This run uses the ASAP7 PDK with modified .lib files. The gates' delay, capacitance and power values were changed, so the results differ from those of the original ASAP7. The other PDK files (.lef, .gds, wire RC) are unchanged.

### src/rtl/ifetch.sv
// Instruction fetch stage: imem req/gnt/rvalid front end feeding an in-order buffer to decode.
// Optional build macro IFETCH_MISALIGN_EN adds the instr_fault output and misaligned-PC handling.
module ifetch #(
  parameter int unsigned XLEN  = 32,
  parameter int unsigned DEPTH = 2
) (
  input  logic            clk,
  input  logic            reset,
  input  logic [XLEN-1:0] Iaddress,
  input  logic            flush,
  output logic            pc_advance,
  output logic            imem_req,
  output logic [XLEN-1:0] imem_addr,
  input  logic            imem_gnt,
  input  logic            imem_rvalid,
  input  logic [31:0]     imem_rdata,
  output logic            instr_valid,
  output logic [31:0]     instr,
  output logic [XLEN-1:0] instr_pc,
`ifdef IFETCH_MISALIGN_EN
  output logic            instr_fault,
`endif
  input  logic            instr_ready
);

  localparam int unsigned CW = $clog2(DEPTH) + 1;
  localparam int unsigned PW = $clog2(DEPTH);
  localparam logic [0:0] RUN   = 1'b0;
  localparam logic [0:0] DRAIN = 1'b1;
`ifdef IFETCH_MISALIGN_EN
  localparam logic [31:0] NOP = 32'h0000_0013;
`endif

  logic [0:0]      state_q, state_d;
  logic [CW-1:0]   outst_q, outst_d;
  logic [CW-1:0]   discard_q, discard_d;
  logic [CW-1:0]   fcnt_q, fcnt_d;
  logic [PW-1:0]   fhead_q, fhead_d, ftail_q, ftail_d;
  logic [PW-1:0]   phead_q, phead_d, ptail_q, ptail_d;
  logic [31:0]     fifo_instr_q [DEPTH];
  logic [31:0]     fifo_instr_d [DEPTH];
  logic [XLEN-1:0] fifo_pc_q [DEPTH];
  logic [XLEN-1:0] fifo_pc_d [DEPTH];
  logic [XLEN-1:0] pend_q [DEPTH];
  logic [XLEN-1:0] pend_d [DEPTH];
`ifdef IFETCH_MISALIGN_EN
  logic            fifo_flt_q [DEPTH];
  logic            fifo_flt_d [DEPTH];
`endif

  logic [CW:0]     occ;
  logic [XLEN-1:0] fetch_addr;
  logic            credit, misalign, run_ok, grant, resp, mis_push, push, pop;

  // Request side: credit check, address formation, accept/response qualifiers
  always_comb begin
    occ        = (CW+1)'(outst_q) + (CW+1)'(fcnt_q);
    credit     = occ < (CW+1)'(DEPTH);
`ifdef IFETCH_MISALIGN_EN
    misalign   = Iaddress[1:0] != 2'b00;
    fetch_addr = Iaddress;
`else
    misalign   = 1'b0;
    fetch_addr = Iaddress & ~XLEN'(3);
`endif
    run_ok     = !reset && (state_q == RUN) && !flush && credit;
    imem_req   = run_ok && !misalign;
    imem_addr  = fetch_addr;
    grant      = imem_req && imem_gnt;
    // A faulting entry must queue behind every fetch still in flight
    mis_push   = run_ok && misalign && (outst_q == '0);
    pc_advance = grant || mis_push;
    resp       = imem_rvalid && (state_q == RUN) && (outst_q != '0);
    push       = resp || mis_push;
    pop        = (fcnt_q != '0) && instr_ready;
  end

  // Next state: flush/drain bookkeeping, pending-PC queue and output FIFO
  always_comb begin
    state_d      = state_q;
    outst_d      = outst_q;
    discard_d    = discard_q;
    fcnt_d       = fcnt_q;
    fhead_d      = fhead_q;
    ftail_d      = ftail_q;
    phead_d      = phead_q;
    ptail_d      = ptail_q;
    fifo_instr_d = fifo_instr_q;
    fifo_pc_d    = fifo_pc_q;
    pend_d       = pend_q;
`ifdef IFETCH_MISALIGN_EN
    fifo_flt_d   = fifo_flt_q;
`endif

    if (flush) begin
      outst_d = '0;
      fcnt_d  = '0;
      fhead_d = '0;
      ftail_d = '0;
      phead_d = '0;
      ptail_d = '0;
      // A response landing in the flush cycle retires one stale fetch immediately
      if (state_q == RUN) begin
        discard_d = outst_q + CW'(grant) - CW'(resp);
      end else if (imem_rvalid && (discard_q != '0)) begin
        discard_d = discard_q - CW'(1);
      end
      state_d = (discard_d != '0) ? DRAIN : RUN;
    end else if (state_q == DRAIN) begin
      if (imem_rvalid && (discard_q != '0)) begin
        discard_d = discard_q - CW'(1);
      end
      if (discard_d == '0) begin
        state_d = RUN;
      end
    end else begin
      if (grant) begin
        pend_d[ptail_q] = fetch_addr;
        ptail_d         = ptail_q + PW'(1);
      end
      if (resp) begin
        fifo_instr_d[ftail_q] = imem_rdata;
        fifo_pc_d[ftail_q]    = pend_q[phead_q];
`ifdef IFETCH_MISALIGN_EN
        fifo_flt_d[ftail_q]   = 1'b0;
`endif
        phead_d = phead_q + PW'(1);
      end
`ifdef IFETCH_MISALIGN_EN
      if (mis_push) begin
        fifo_instr_d[ftail_q] = NOP;
        fifo_pc_d[ftail_q]    = Iaddress;
        fifo_flt_d[ftail_q]   = 1'b1;
      end
`endif
      if (push) begin
        ftail_d = ftail_q + PW'(1);
      end
      if (pop) begin
        fhead_d = fhead_q + PW'(1);
      end
      outst_d = outst_q + CW'(grant) - CW'(resp);
      fcnt_d  = fcnt_q + CW'(push) - CW'(pop);
    end
  end

  always_ff @(posedge clk) begin
    if (reset) begin
      state_q      <= RUN;
      outst_q      <= '0;
      discard_q    <= '0;
      fcnt_q       <= '0;
      fhead_q      <= '0;
      ftail_q      <= '0;
      phead_q      <= '0;
      ptail_q      <= '0;
      fifo_instr_q <= '{default: '0};
      fifo_pc_q    <= '{default: '0};
      pend_q       <= '{default: '0};
`ifdef IFETCH_MISALIGN_EN
      fifo_flt_q   <= '{default: 1'b0};
`endif
    end else begin
      state_q      <= state_d;
      outst_q      <= outst_d;
      discard_q    <= discard_d;
      fcnt_q       <= fcnt_d;
      fhead_q      <= fhead_d;
      ftail_q      <= ftail_d;
      phead_q      <= phead_d;
      ptail_q      <= ptail_d;
      fifo_instr_q <= fifo_instr_d;
      fifo_pc_q    <= fifo_pc_d;
      pend_q       <= pend_d;
`ifdef IFETCH_MISALIGN_EN
      fifo_flt_q   <= fifo_flt_d;
`endif
    end
  end

  // Decode side sees only the FIFO head registers
  assign instr_valid = fcnt_q != '0;
  assign instr       = fifo_instr_q[fhead_q];
  assign instr_pc    = fifo_pc_q[fhead_q];
`ifdef IFETCH_MISALIGN_EN
  assign instr_fault = fifo_flt_q[fhead_q];
`endif

`ifndef SYNTHESIS
  always_ff @(posedge clk) begin
    if (!reset && imem_rvalid && (state_q == RUN)) begin
      assert (outst_q != '0) else $error("ifetch: imem_rvalid with no fetch outstanding");
    end
  end
`endif

endmodule

### config.mk
export PLATFORM = asap7
export DESIGN_NAME = ifetch
export DESIGN_NICKNAME = d
export VERILOG_FILES = /design/src/rtl/ifetch.sv
export SDC_FILE = /design/constraint.sdc
export NUM_CORES = 1
export LEC_CHECK = 0
export BC_NLDM_LIB_FILES = /design/modified/asap7sc7p5t_AO_RVT_FF_nldm_211120.lib /design/modified/asap7sc7p5t_INVBUF_RVT_FF_nldm_220122.lib /design/modified/asap7sc7p5t_OA_RVT_FF_nldm_211120.lib /design/modified/asap7sc7p5t_SIMPLE_RVT_FF_nldm_211120.lib /design/modified/asap7sc7p5t_SEQ_RVT_FF_nldm_220123.lib
export BUFFER_PORTS_ARGS = -buffer_cell BUFx2_ASAP7_75t_R
export CAP_MARGIN = 20
export CORE_MARGIN = 1.5
export CORE_UTILIZATION = 25
export CORNER = BC
export DETAILED_ROUTE_END_ITERATION = 7
export PLACE_DENSITY = 0.54
export SYNTH_ARGS = -nofsm -noshare
export SYNTH_HDL_FRONTEND = slang
export SYNTH_SLANG_ARGS = --single-unit
### constraint.sdc
# times in ps, capacitances in fF
create_clock -name clk -period 490 [get_ports clk]
set_input_delay 49 -clock clk [delete_from_list [all_inputs] [get_ports clk]]
set_output_delay 49 -clock clk [all_outputs]
set_load 0.5 [all_outputs]
### asap7_excerpts/config.mk
# Excerpt of asap7/config.mk
# A value set with ?= is a default, which the design's own settings replace.
export DONT_USE_CELLS          = *x1p*_ASAP7* *xp*_ASAP7*
export DONT_USE_CELLS          += SDF* ICG*
export PLACE_DENSITY ?= 0.60
export MIN_ROUTING_LAYER       ?= M2
export MIN_CLK_ROUTING_LAYER   ?= M4
export MAX_ROUTING_LAYER       ?= M7
### asap7_excerpts/tech.lef
# Excerpt of asap7/lef/asap7_tech_1x_201209.lef
LAYER M2
  TYPE ROUTING ;
  DIRECTION HORIZONTAL ;
  WIDTH 0.018 ;
  PITCH 0.045 0.036 ;
END M2
LAYER M3
  TYPE ROUTING ;
  DIRECTION VERTICAL ;
  PITCH 0.036 ;
  WIDTH 0.018 ;
END M3
LAYER M4
  TYPE ROUTING ;
  DIRECTION HORIZONTAL ;
  PITCH 0.048 ;
  WIDTH 0.024 ;
END M4
LAYER M5
  TYPE ROUTING ;
  DIRECTION VERTICAL ;
  PITCH 0.048 ;
  WIDTH 0.024 ;
END M5
LAYER M6
  TYPE ROUTING ;
  DIRECTION HORIZONTAL ;
  PITCH 0.064 ;
  WIDTH 0.032 ;
END M6
LAYER M7
  TYPE ROUTING ;
  DIRECTION VERTICAL ;
  PITCH 0.064 ;
  WIDTH 0.032 ;
  TYPE ROUTING ;
  DIRECTION VERTICAL ;
END M7
# Excerpt of asap7/lef/asap7sc7p5t_28_R_1x_220121a.lef
SITE asap7sc7p5t
  CLASS CORE ;
  SIZE 0.054 BY 0.270 ;
END asap7sc7p5t
### asap7_excerpts/setRC.tcl
# Excerpt of asap7/setRC.tcl
# Resistance in kohm and capacitance in fF, per um of wire. Final timing uses extracted values instead.
set_layer_rc -layer M2 -resistance 4.62311E-02 -capacitance 1.84542E-01
set_layer_rc -layer M3 -resistance 3.63251E-02 -capacitance 1.53955E-01
set_layer_rc -layer M4 -resistance 2.03083E-02 -capacitance 1.89434E-01
set_layer_rc -layer M5 -resistance 1.93005E-02 -capacitance 1.71593E-01
set_layer_rc -layer M6 -resistance 1.18619E-02 -capacitance 1.76146E-01
set_layer_rc -layer M7 -resistance 1.25311E-02 -capacitance 1.47030E-01
set_wire_rc -signal -resistance 3.23151E-02 -capacitance 1.73323E-01
set_wire_rc -clock -resistance 5.13971E-02 -capacitance 1.44549E-01
### asap7_excerpts/modified/cells.lib
/* modified .lib (not the original values) */
/* Excerpt of the modified library that the flow read. It holds, for a selection of cell families,
   the type with the most instances after synthesis. It also covers part of the worst setup path
   after synthesis. Some of that path's arcs have their delay table, with only the index points near
   the path's slews and loads. Where several tables fit an arc's edges, the slowest sets its delay;
   tables that set no delay on this path are left out. Further tables are examples, with their first
   few index points only. All files have the units and conditions of the first. Everything else is
   left out. */
/* /design/modified/asap7sc7p5t_AO_RVT_FF_nldm_211120.lib (modified) */
library (asap7sc7p5t_AO_RVT_FF_nldm_211120) {
  delay_model : table_lookup;
  capacitive_load_unit (1,ff);
  leakage_power_unit : "1pW";
  time_unit : "1ps";
  voltage_unit : "1V";
  nom_voltage : 0.77;
  lu_table_template (delay_template_7x7_x1) {
    variable_1 : input_net_transition;
    variable_2 : total_output_net_capacitance;
  }
  cell (AO21x1_ASAP7_75t_R) {
    area : 0.08748;
    leakage_power () {
      value : 43.468;
    }
    pin (Y) {
      direction : output;
      function : "(A1 * A2) + (B)";
      timing () {
        related_pin : "A1";
        timing_sense : positive_unate;
        timing_type : combinational;
        cell_rise (delay_template_7x7_x1) {
          index_1 ("5, 10");
          index_2 ("0.72, 1.44, 2.88");
          values ( \
            "11.8133, 13.9926, 17.896", \
            "12.6544, 14.8373, 18.7356" \
          );
        }
      }
    }
    pin (A1) {
      direction : input;
      capacitance : 0.427806;
    }
    pin (A2) {
      direction : input;
      capacitance : 0.437579;
    }
    pin (B) {
      direction : input;
      capacitance : 0.437779;
    }
  }
}
/* /design/modified/asap7sc7p5t_INVBUF_RVT_FF_nldm_220122.lib (modified) */
library (asap7sc7p5t_INVBUF_RVT_FF_nldm_211120) {
  lu_table_template (delay_template_7x7_x1) {
    variable_1 : input_net_transition;
    variable_2 : total_output_net_capacitance;
  }
  cell (BUFx2_ASAP7_75t_R) {
    area : 0.0729;
    leakage_power () {
      value : 35.6612;
    }
    pin (Y) {
      direction : output;
      function : "A";
    }
    pin (A) {
      direction : input;
      capacitance : 0.421241;
    }
  }
  cell (BUFx6f_ASAP7_75t_R) {
    area : 0.1458;
    pin (Y) {
      direction : output;
      function : "A";
      timing () {
        related_pin : "A";
        timing_sense : positive_unate;
        timing_type : combinational;
        cell_fall (delay_template_7x7_x1) {
          index_1 ("10, 20, 40");
          index_2 ("5.76, 11.52");
          values ( \
            "12.8863, 15.2607", \
            "15.5528, 17.8837", \
            "19.4274, 21.8664" \
          );
        }
      }
    }
    pin (A) {
      direction : input;
      capacitance : 0.973207;
    }
  }
  cell (INVx1_ASAP7_75t_R) {
    area : 0.04374;
    leakage_power () {
      value : 23.4837;
    }
    pin (Y) {
      direction : output;
      function : "!A";
      timing () {
        related_pin : "A";
        timing_sense : negative_unate;
        timing_type : combinational;
        cell_fall (delay_template_7x7_x1) {
          index_1 ("10, 20, 40");
          index_2 ("2.88, 5.76");
          values ( \
            "12.0519, 19.0531", \
            "15.2204, 22.5242", \
            "19.816, 28.8849" \
          );
        }
      }
    }
    pin (A) {
      direction : input;
      capacitance : 0.464927;
    }
  }
}
/* /design/modified/asap7sc7p5t_OA_RVT_FF_nldm_211120.lib (modified) */
library (asap7sc7p5t_OA_RVT_FF_nldm_211120) {
  lu_table_template (delay_template_7x7_x1) {
    variable_1 : input_net_transition;
    variable_2 : total_output_net_capacitance;
  }
  power_lut_template (power_template_7x7_x1) {
    variable_1 : input_transition_time;
    variable_2 : total_output_net_capacitance;
  }
  cell (OA211x2_ASAP7_75t_R) {
    area : 0.11664;
    leakage_power () {
      value : 47.2441;
    }
    pin (Y) {
      direction : output;
      function : "(A1 * B * C) + (A2 * B * C)";
      timing () {
        related_pin : "B";
        timing_sense : positive_unate;
        timing_type : combinational;
        when : "(A1 * !A2 * C)";
        cell_rise (delay_template_7x7_x1) {
          index_1 ("5, 10, 20, 40");
          index_2 ("1.44, 2.88");
          values ( \
            "23.5827, 26.9736", \
            "24.7855, 28.1755", \
            "27.305, 30.6955", \
            "31.247, 34.6664" \
          );
        }
      }
      internal_power () {
        related_pin : "C";
        when : "(!A1 * A2 * B)";
        rise_power (power_template_7x7_x1) {
          index_1 ("5, 10, 20");
          index_2 ("1.44, 2.88, 5.76");
          values ( \
            "0.256383, 0.263086, 0.273402", \
            "0.254006, 0.260481, 0.270886", \
            "0.251055, 0.256525, 0.259716" \
          );
        }
      }
    }
    pin (A1) {
      direction : input;
      capacitance : 0.573636;
    }
    pin (A2) {
      direction : input;
      capacitance : 0.604644;
    }
    pin (B) {
      direction : input;
      capacitance : 0.463238;
    }
    pin (C) {
      direction : input;
      capacitance : 0.474097;
    }
  }
}
/* /design/modified/asap7sc7p5t_SIMPLE_RVT_FF_nldm_211120.lib (modified) */
library (asap7sc7p5t_SIMPLE_RVT_FF_nldm_250407) {
  lu_table_template (delay_template_7x7) {
    variable_1 : input_net_transition;
    variable_2 : total_output_net_capacitance;
  }
  power_lut_template (power_template_7x7) {
    variable_1 : input_transition_time;
    variable_2 : total_output_net_capacitance;
  }
  cell (AND3x1_ASAP7_75t_R) {
    area : 0.08748;
    cell_leakage_power : 37.3997;
    leakage_power () {
      value : 37.3997;
    }
    pin (Y) {
      direction : output;
      function : "(A * B * C)";
      timing () {
        related_pin : "A";
        timing_sense : positive_unate;
        timing_type : combinational;
        cell_rise (delay_template_7x7) {
          index_1 ("5, 10");
          index_2 ("0.72, 1.44, 2.88");
          values ( \
            "14.2706, 16.59, 20.5504", \
            "15.4083, 17.7147, 21.669" \
          );
        }
      }
    }
    pin (A) {
      direction : input;
      capacitance : 0.509591;
    }
    pin (B) {
      direction : input;
      capacitance : 0.477709;
    }
    pin (C) {
      direction : input;
      capacitance : 0.503425;
    }
  }
  cell (NAND2x1_ASAP7_75t_R) {
    area : 0.08748;
    cell_leakage_power : 53.3066;
    leakage_power () {
      value : 53.3066;
    }
    pin (Y) {
      direction : output;
      function : "(!A) + (!B)";
      timing () {
        related_pin : "B";
        timing_sense : negative_unate;
        timing_type : combinational;
        cell_rise (delay_template_7x7) {
          index_1 ("5, 10, 20");
          index_2 ("0.72, 1.44");
          values ( \
            "6.04272, 8.06273", \
            "7.56975, 9.6189", \
            "9.74481, 12.4548" \
          );
        }
      }
      internal_power () {
        related_pin : "B";
        rise_power (power_template_7x7) {
          index_1 ("5, 10, 20");
          index_2 ("0.72, 1.44");
          values ( \
            "0.181294, 0.198213", \
            "0.165351, 0.18003", \
            "0.159715, 0.168496" \
          );
        }
      }
    }
    pin (A) {
      direction : input;
      capacitance : 0.798445;
    }
    pin (B) {
      direction : input;
      capacitance : 0.799607;
    }
  }
  cell (NOR2x1_ASAP7_75t_R) {
    area : 0.08748;
    cell_leakage_power : 32.111;
    leakage_power () {
      value : 32.111;
    }
    pin (Y) {
      direction : output;
      function : "(!A * !B)";
      timing () {
        related_pin : "A";
        timing_sense : negative_unate;
        timing_type : combinational;
        cell_rise (delay_template_7x7) {
          index_1 ("5, 10");
          index_2 ("0.72, 1.44");
          values ( \
            "7.55087, 9.65316", \
            "8.90717, 11.0766" \
          );
        }
      }
    }
    pin (A) {
      direction : input;
      capacitance : 0.784397;
    }
    pin (B) {
      direction : input;
      capacitance : 0.795017;
    }
  }
  cell (OR3x1_ASAP7_75t_R) {
    area : 0.08748;
    cell_leakage_power : 46.5963;
    leakage_power () {
      value : 46.5963;
    }
    pin (Y) {
      direction : output;
      function : "(A) + (B) + (C)";
    }
    pin (A) {
      direction : input;
      capacitance : 0.581789;
    }
    pin (B) {
      direction : input;
      capacitance : 0.545736;
    }
    pin (C) {
      direction : input;
      capacitance : 0.575179;
    }
  }
  cell (OR4x1_ASAP7_75t_R) {
    area : 0.10206;
    pin (Y) {
      direction : output;
      function : "(A) + (B) + (C) + (D)";
      timing () {
        related_pin : "A";
        timing_sense : positive_unate;
        timing_type : combinational;
        cell_fall (delay_template_7x7) {
          index_1 ("20, 40");
          index_2 ("1.44, 2.88");
          values ( \
            "35.3982, 41.2656", \
            "41.6212, 47.5941" \
          );
        }
      }
    }
    pin (A) {
      direction : input;
      capacitance : 0.584668;
    }
    pin (B) {
      direction : input;
      capacitance : 0.546144;
    }
    pin (C) {
      direction : input;
      capacitance : 0.544977;
    }
    pin (D) {
      direction : input;
      capacitance : 0.561094;
    }
  }
  cell (TIELOx1_ASAP7_75t_R) {
    area : 0.04374;
    cell_leakage_power : 0.828444;
    leakage_power () {
      value : 0.828444;
    }
    pin (L) {
      direction : output;
      function : "0";
    }
  }
  cell (XNOR2x2_ASAP7_75t_R) {
    area : 0.16038;
    cell_leakage_power : 137.385;
    leakage_power () {
      value : 137.385;
    }
    pin (Y) {
      direction : output;
      function : "(A * B) + (!A * !B)";
      timing () {
        related_pin : "A";
        timing_sense : non_unate;
        timing_type : combinational;
        cell_rise (delay_template_7x7) {
          index_1 ("5, 10");
          index_2 ("1.44, 2.88, 5.76");
          values ( \
            "23.2235, 25.763, 30.3223", \
            "24.5176, 27.0631, 31.6178" \
          );
        }
      }
    }
    pin (A) {
      direction : input;
      capacitance : 1.13635;
    }
    pin (B) {
      direction : input;
      capacitance : 1.06506;
    }
  }
}
/* /design/modified/asap7sc7p5t_SEQ_RVT_FF_nldm_220123.lib (modified) */
library (asap7sc7p5t_SEQ_RVT_FF_nldm_220123) {
  lu_table_template (delay_template_7x7) {
    variable_1 : input_net_transition;
    variable_2 : total_output_net_capacitance;
  }
  power_lut_template (passive_power_template_7x1) {
    variable_1 : input_transition_time;
  }
  cell (DFFHQNx1_ASAP7_75t_R) {
    area : 0.2916;
    leakage_power () {
      value : 103.982;
    }
    pin (QN) {
      direction : output;
      function : "IQN";
      timing () {
        related_pin : "CLK";
        timing_sense : non_unate;
        timing_type : rising_edge;
        cell_rise (delay_template_7x7) {
          index_1 ("5, 10");
          index_2 ("0.72, 1.44, 2.88, 5.76");
          values ( \
            "43.8814, 48.2121, 55.2928, 67.1444", \
            "45.9261, 50.2051, 57.2939, 69.1721" \
          );
        }
      }
    }
    pin (CLK) {
      direction : input;
      capacitance : 0.52723;
      internal_power () {
        when : "(!D * !QN)";
        fall_power (passive_power_template_7x1) {
          index_1 ("5, 10, 20");
          values ( \
            "0.664244, 0.658882, 0.65411" \
          );
        }
      }
    }
    pin (D) {
      direction : input;
      capacitance : 0.627563;
    }
    ff (IQN,IQNN) {
      clocked_on : "CLK";
      next_state : "!D";
    }
  }
}
The following results are with the modified .lib, not the original.
# ---- Cells and area after synthesis, for the excerpt's cell types
# cell count total_area_um2
set synth_cell_usage {}
lappend synth_cell_usage {NAND2x1 283 24.757}
lappend synth_cell_usage {DFFHQNx1 195 56.862}
lappend synth_cell_usage {OA211x2 185 21.578}
lappend synth_cell_usage {BUFx2 107 7.800}
lappend synth_cell_usage {INVx1 102 4.461}
lappend synth_cell_usage {AND3x1 7 0.612}
lappend synth_cell_usage {AO21x1 7 0.612}
lappend synth_cell_usage {OR3x1 7 0.612}
lappend synth_cell_usage {XNOR2x2 4 0.642}
lappend synth_cell_usage {BUFx6f 4 0.583}
lappend synth_cell_usage {NOR2x1 2 0.175}
lappend synth_cell_usage {OR4x1 1 0.102}
lappend synth_cell_usage {TIELOx1 1 0.044}
lappend synth_cell_usage {{types not in the excerpt (14)} 129 13.472}
lappend synth_cell_usage {total 1034 132.314}

# ---- Cell delays on the worst setup path before layout
# No wires, ideal clock.
dict set report synth_path_start {
  path_kind {reg-to-reg}
  launch_clock_arrival_ps 0.0
}
# cell pins edges input_transition_ps load_fF arc_delay_ps t_out_ps
set synth_path_arcs {}
lappend synth_path_arcs {DFFHQNx1 {CLK to QN} {rise to rise} 0.0 1.68 47.4 47.4}
lappend synth_path_arcs {INVx1 {A to Y} {rise to fall} 24.5 5.38 22.9 70.4}
lappend synth_path_arcs {OR4x1 {A to Y} {fall to fall} 32.1 1.72 40.3 110.7}
lappend synth_path_arcs {OR3x2 {B to Y} {fall to fall} 19.2 4.43 40.6 151.3}
lappend synth_path_arcs {BUFx6f {A to Y} {fall to fall} 22.2 8.00 16.9 168.2}
lappend synth_path_arcs {NAND2x1 {B to Y} {fall to rise} 9.1 0.46 6.6 174.7}
lappend synth_path_arcs {OA211x2 {B to Y} {rise to rise} 11.8 0.63 23.3 198.1}
dict set report synth_path_end {
  t_arrival_ps 198.1
  required_ps 470.1
  path_slack_ps 272.0
}

The following results are with the modified .lib, not the original.
==> reports/results.txt <==
Die ar.: 676 um^2
Synthesis Warnings: 1
Placed insts: 1262
Die X-Extent: 26.0 um
M4 wire length: 230 um
Max Cap Viol: 0
Post-DP HPWL: 1890 um
XOR/XNOR Fraction of Synth Area: 0.485%
Largest net degree at the start of global routing: 98
N_diodes: 0
Detailed Routing Iterations Pass 1: 3
Final setup TNS: 0 ps
Gr ovfl total: 0
First-pass GRT wire length: 4250 um
Endpoints failing setup: 0
CTS Root Cell: BUFx8
Final Hold Fails: 0
Post-route ant nets: 0
Finished Layout Cells: 1296
Run status: finished, final reports clean
RSZ-0062 raised after global routing: false
Hold slack: 6.24 ps
Post-synthesis sequential area ratio: 43.0%
Synthesized area: 132 um^2
Area Growth Syn to Fin: 14.2%
Clock buffer count from CTS: 17
Avg Vias per Cell: 6.83
H-tree depth: 4
Post-synthesis register bit count: 195
Cell taking the most area after synthesis: DFFHQNx1
Unique masters post-synth: 27
Largest family of logic cells by synthesized area: compound AO/OA/AOI/OAI gates
Vias in the first global route: 7822
Initial core utilization: 25.4%
Critical path class: reg2reg
Die height: 26.0 um
Peak supply drop: 1.90 mV
Final clock skew: 23.8 ps
Nets: 1185
Post-synthesis simple-gate area fraction: 20.7%
WL/cell: 2.15 um
Fmax: 2820 MHz
I/O pin total: 169
Worst-skew pair later-pin latency: 66 ps
Leak: 57.3 nW
M3 wire length: 1160 um
Post-layout minimum cycle time: 355 ps
Worst Path Max Fanout: 35
TritonCTS clock tree: built
Starting DRT DRC Count: 124
Pins Over Slew Limit: 0
CP Data Required Time: 531 ps
Row count: 84
Cells after Synth: 1034
Post-synthesis adder-cell area fraction: 0%
Wire length on M2: 1280 um
Clock transition at the registers of the reported paths: 12 ps
Slew Limit Headroom: 13.6%
WP data arrival: 396 ps
Global-route usage over all layers: 5.00%
IO buf count: 162
Crit end category: flip-flop
CORE AREA: 521 um^2
Longest Clk Path Bufs: 2
Largest cells by area after synthesis: DFFHQNx1 43%, NAND2x1 19%, OA211x2 16%
Compound-cell area share of the yosys netlist: 25.4%
Slew @ Worst Pin: 276 ps
DRT Wirelength: 2780 um
Period utilization: 72.5%
Top cell type's share of synthesized area: 43.0%
Routed vias: 8854
Hold Path Class: in2reg
Syn Area/Cell: 0.128 um^2
Final Wtd Congestion: 0.526
Number of remaining DRC errors: 0
Share of cells above drive strength 1: 45.6%
Post-CTS setup buffer count: 0
Layout Utilization: 29.0%
CTS sink count: 195
Power density over the cells: 7460 mW/mm^2
CP startpoint kind: flip-flop
critical path, cell delays in order, from the launching register on:
cell	delay [ps]
DFFHQNx1	77
INVx1	38
OR4x1	47
OR3x2	76
BUFx3	37
NAND2x1	10
OA211x2	24
synthesized netlist by cell type, drive strengths merged:
cell type / number
AOI221: 1
NAND2: 283
AO21: 7
TIELO: 1
DFFHQN: 195
OR4: 1
OA211: 185
AND2: 6
AND3: 7
OR3: 8
OAI21: 3
OA22: 1
INV: 102
OAI22: 2
XNOR2: 4
AND4: 3
NOR2: 2
AOI21: 2
BUF: 121
OR2: 2
AO211: 1
AO221: 1
OA21: 96
routing by layer:
metal	global-route usage (%)	part of all wire, %	vias up
M3	8.56	42	358
M4	2.42	8.3	100
M5	1.88	3.8	2
M6	0	0	0
M1	-	-	3562
M7	0	0	-
M2	11.8	46	4832
repair_timing:
action,in CTS,in global routing
resized for setup,0,0
endpoints found under the hold margin,1,1
hold buffers,1,1
state kept, by name (all words and copies together) (netlist names), 2 cells and up:
signal	count
fifo_pc_q	60
fifo_instr_q	64
outst_q	2
fcnt_q	2
discard_q	2
pend_q	60
report_power, final:
| part | internal (mW) | switching, mW |
|---|---|---|
| registers | 0.558 | 0.00560 |
| logic | 0.0321 | 0.0361 |
| clock network | 0.227 | 0.269 |
path summary, 6_finish.rpt:
kind / start / endpoint / depth (start not counted) / slack [ps]
worst max-delay path: state_q$_SDFF_PP0_ / pend_q[37]$_SDFFE_PP0P_ / 6 / 135
worst min-delay path: Iaddress[23] / pend_q[55]$_SDFFE_PP0P_ / 2 / 6
worst max register to register: state_q$_SDFF_PP0_ / pend_q[37]$_SDFFE_PP0P_ / 6 / 135
worst min register to register: ptail_q$_SDFFE_PP0P_ / ptail_q$_SDFFE_PP0P_ / 3 / 61
cell families (layout without fill, tap and decap cells):
group | after synthesis | count (layout)
and+or+nand+nor | 312 | 312
AOI/OAI and AO/OA | 299 | 299
buffers and inverters | 223 | 314
DFF | 195 | 195
xor gates and xnor gates | 4 | 4
other | 1 | 4
per-stage QoR:
stage / setup WS, ps / power, mW / instance area (um^2)
finish: 135 / 1.13 / 151
global route: 120 / 1.16 / 151
CTS: 150 / 1.14 / 151
detailed placement: 149 / 0.649 / 142
global placement: 151 / 0.648 / 142
floorplan: 272 / 0.629 / 132
layout make-up:
cell class	instances	area, um^2
clock inverter	13	3.59
sequential	195	56.9
fill	2304	369
timing repair buffer	180	13.6
clock buffer	19	5.77
tap	168	4.90
tie	4	0.175
inverter	102	4.49
multi-input combinational	615	61.7
cell usage in the layout, fill, tap and decap left out, types with 2 or more instances in the layout:
master and count:
NAND2x1 283, DFFHQNx1 193, OA211x2 185, BUFx2 164
INVx1 101, OA21x2 96, BUFx16f 16, BUFx3 12
AND3x1 7, AO21x1 7, AND2x2 6, OR3x1 4
XNOR2x2 4, TIELOx1 4, CKINVDCx8 4, BUFx6f 4
AND4x1 3, OAI21x1 3, OR2x2 2, OR3x4 2
NOR2x1 2, OR3x2 2, AOI21x1 2, OAI22x1 2
CKINVDCx6p67 2, CKINVDCx11 2, BUFx12 2
Note: power is estimated with default switching activity, not from simulation.
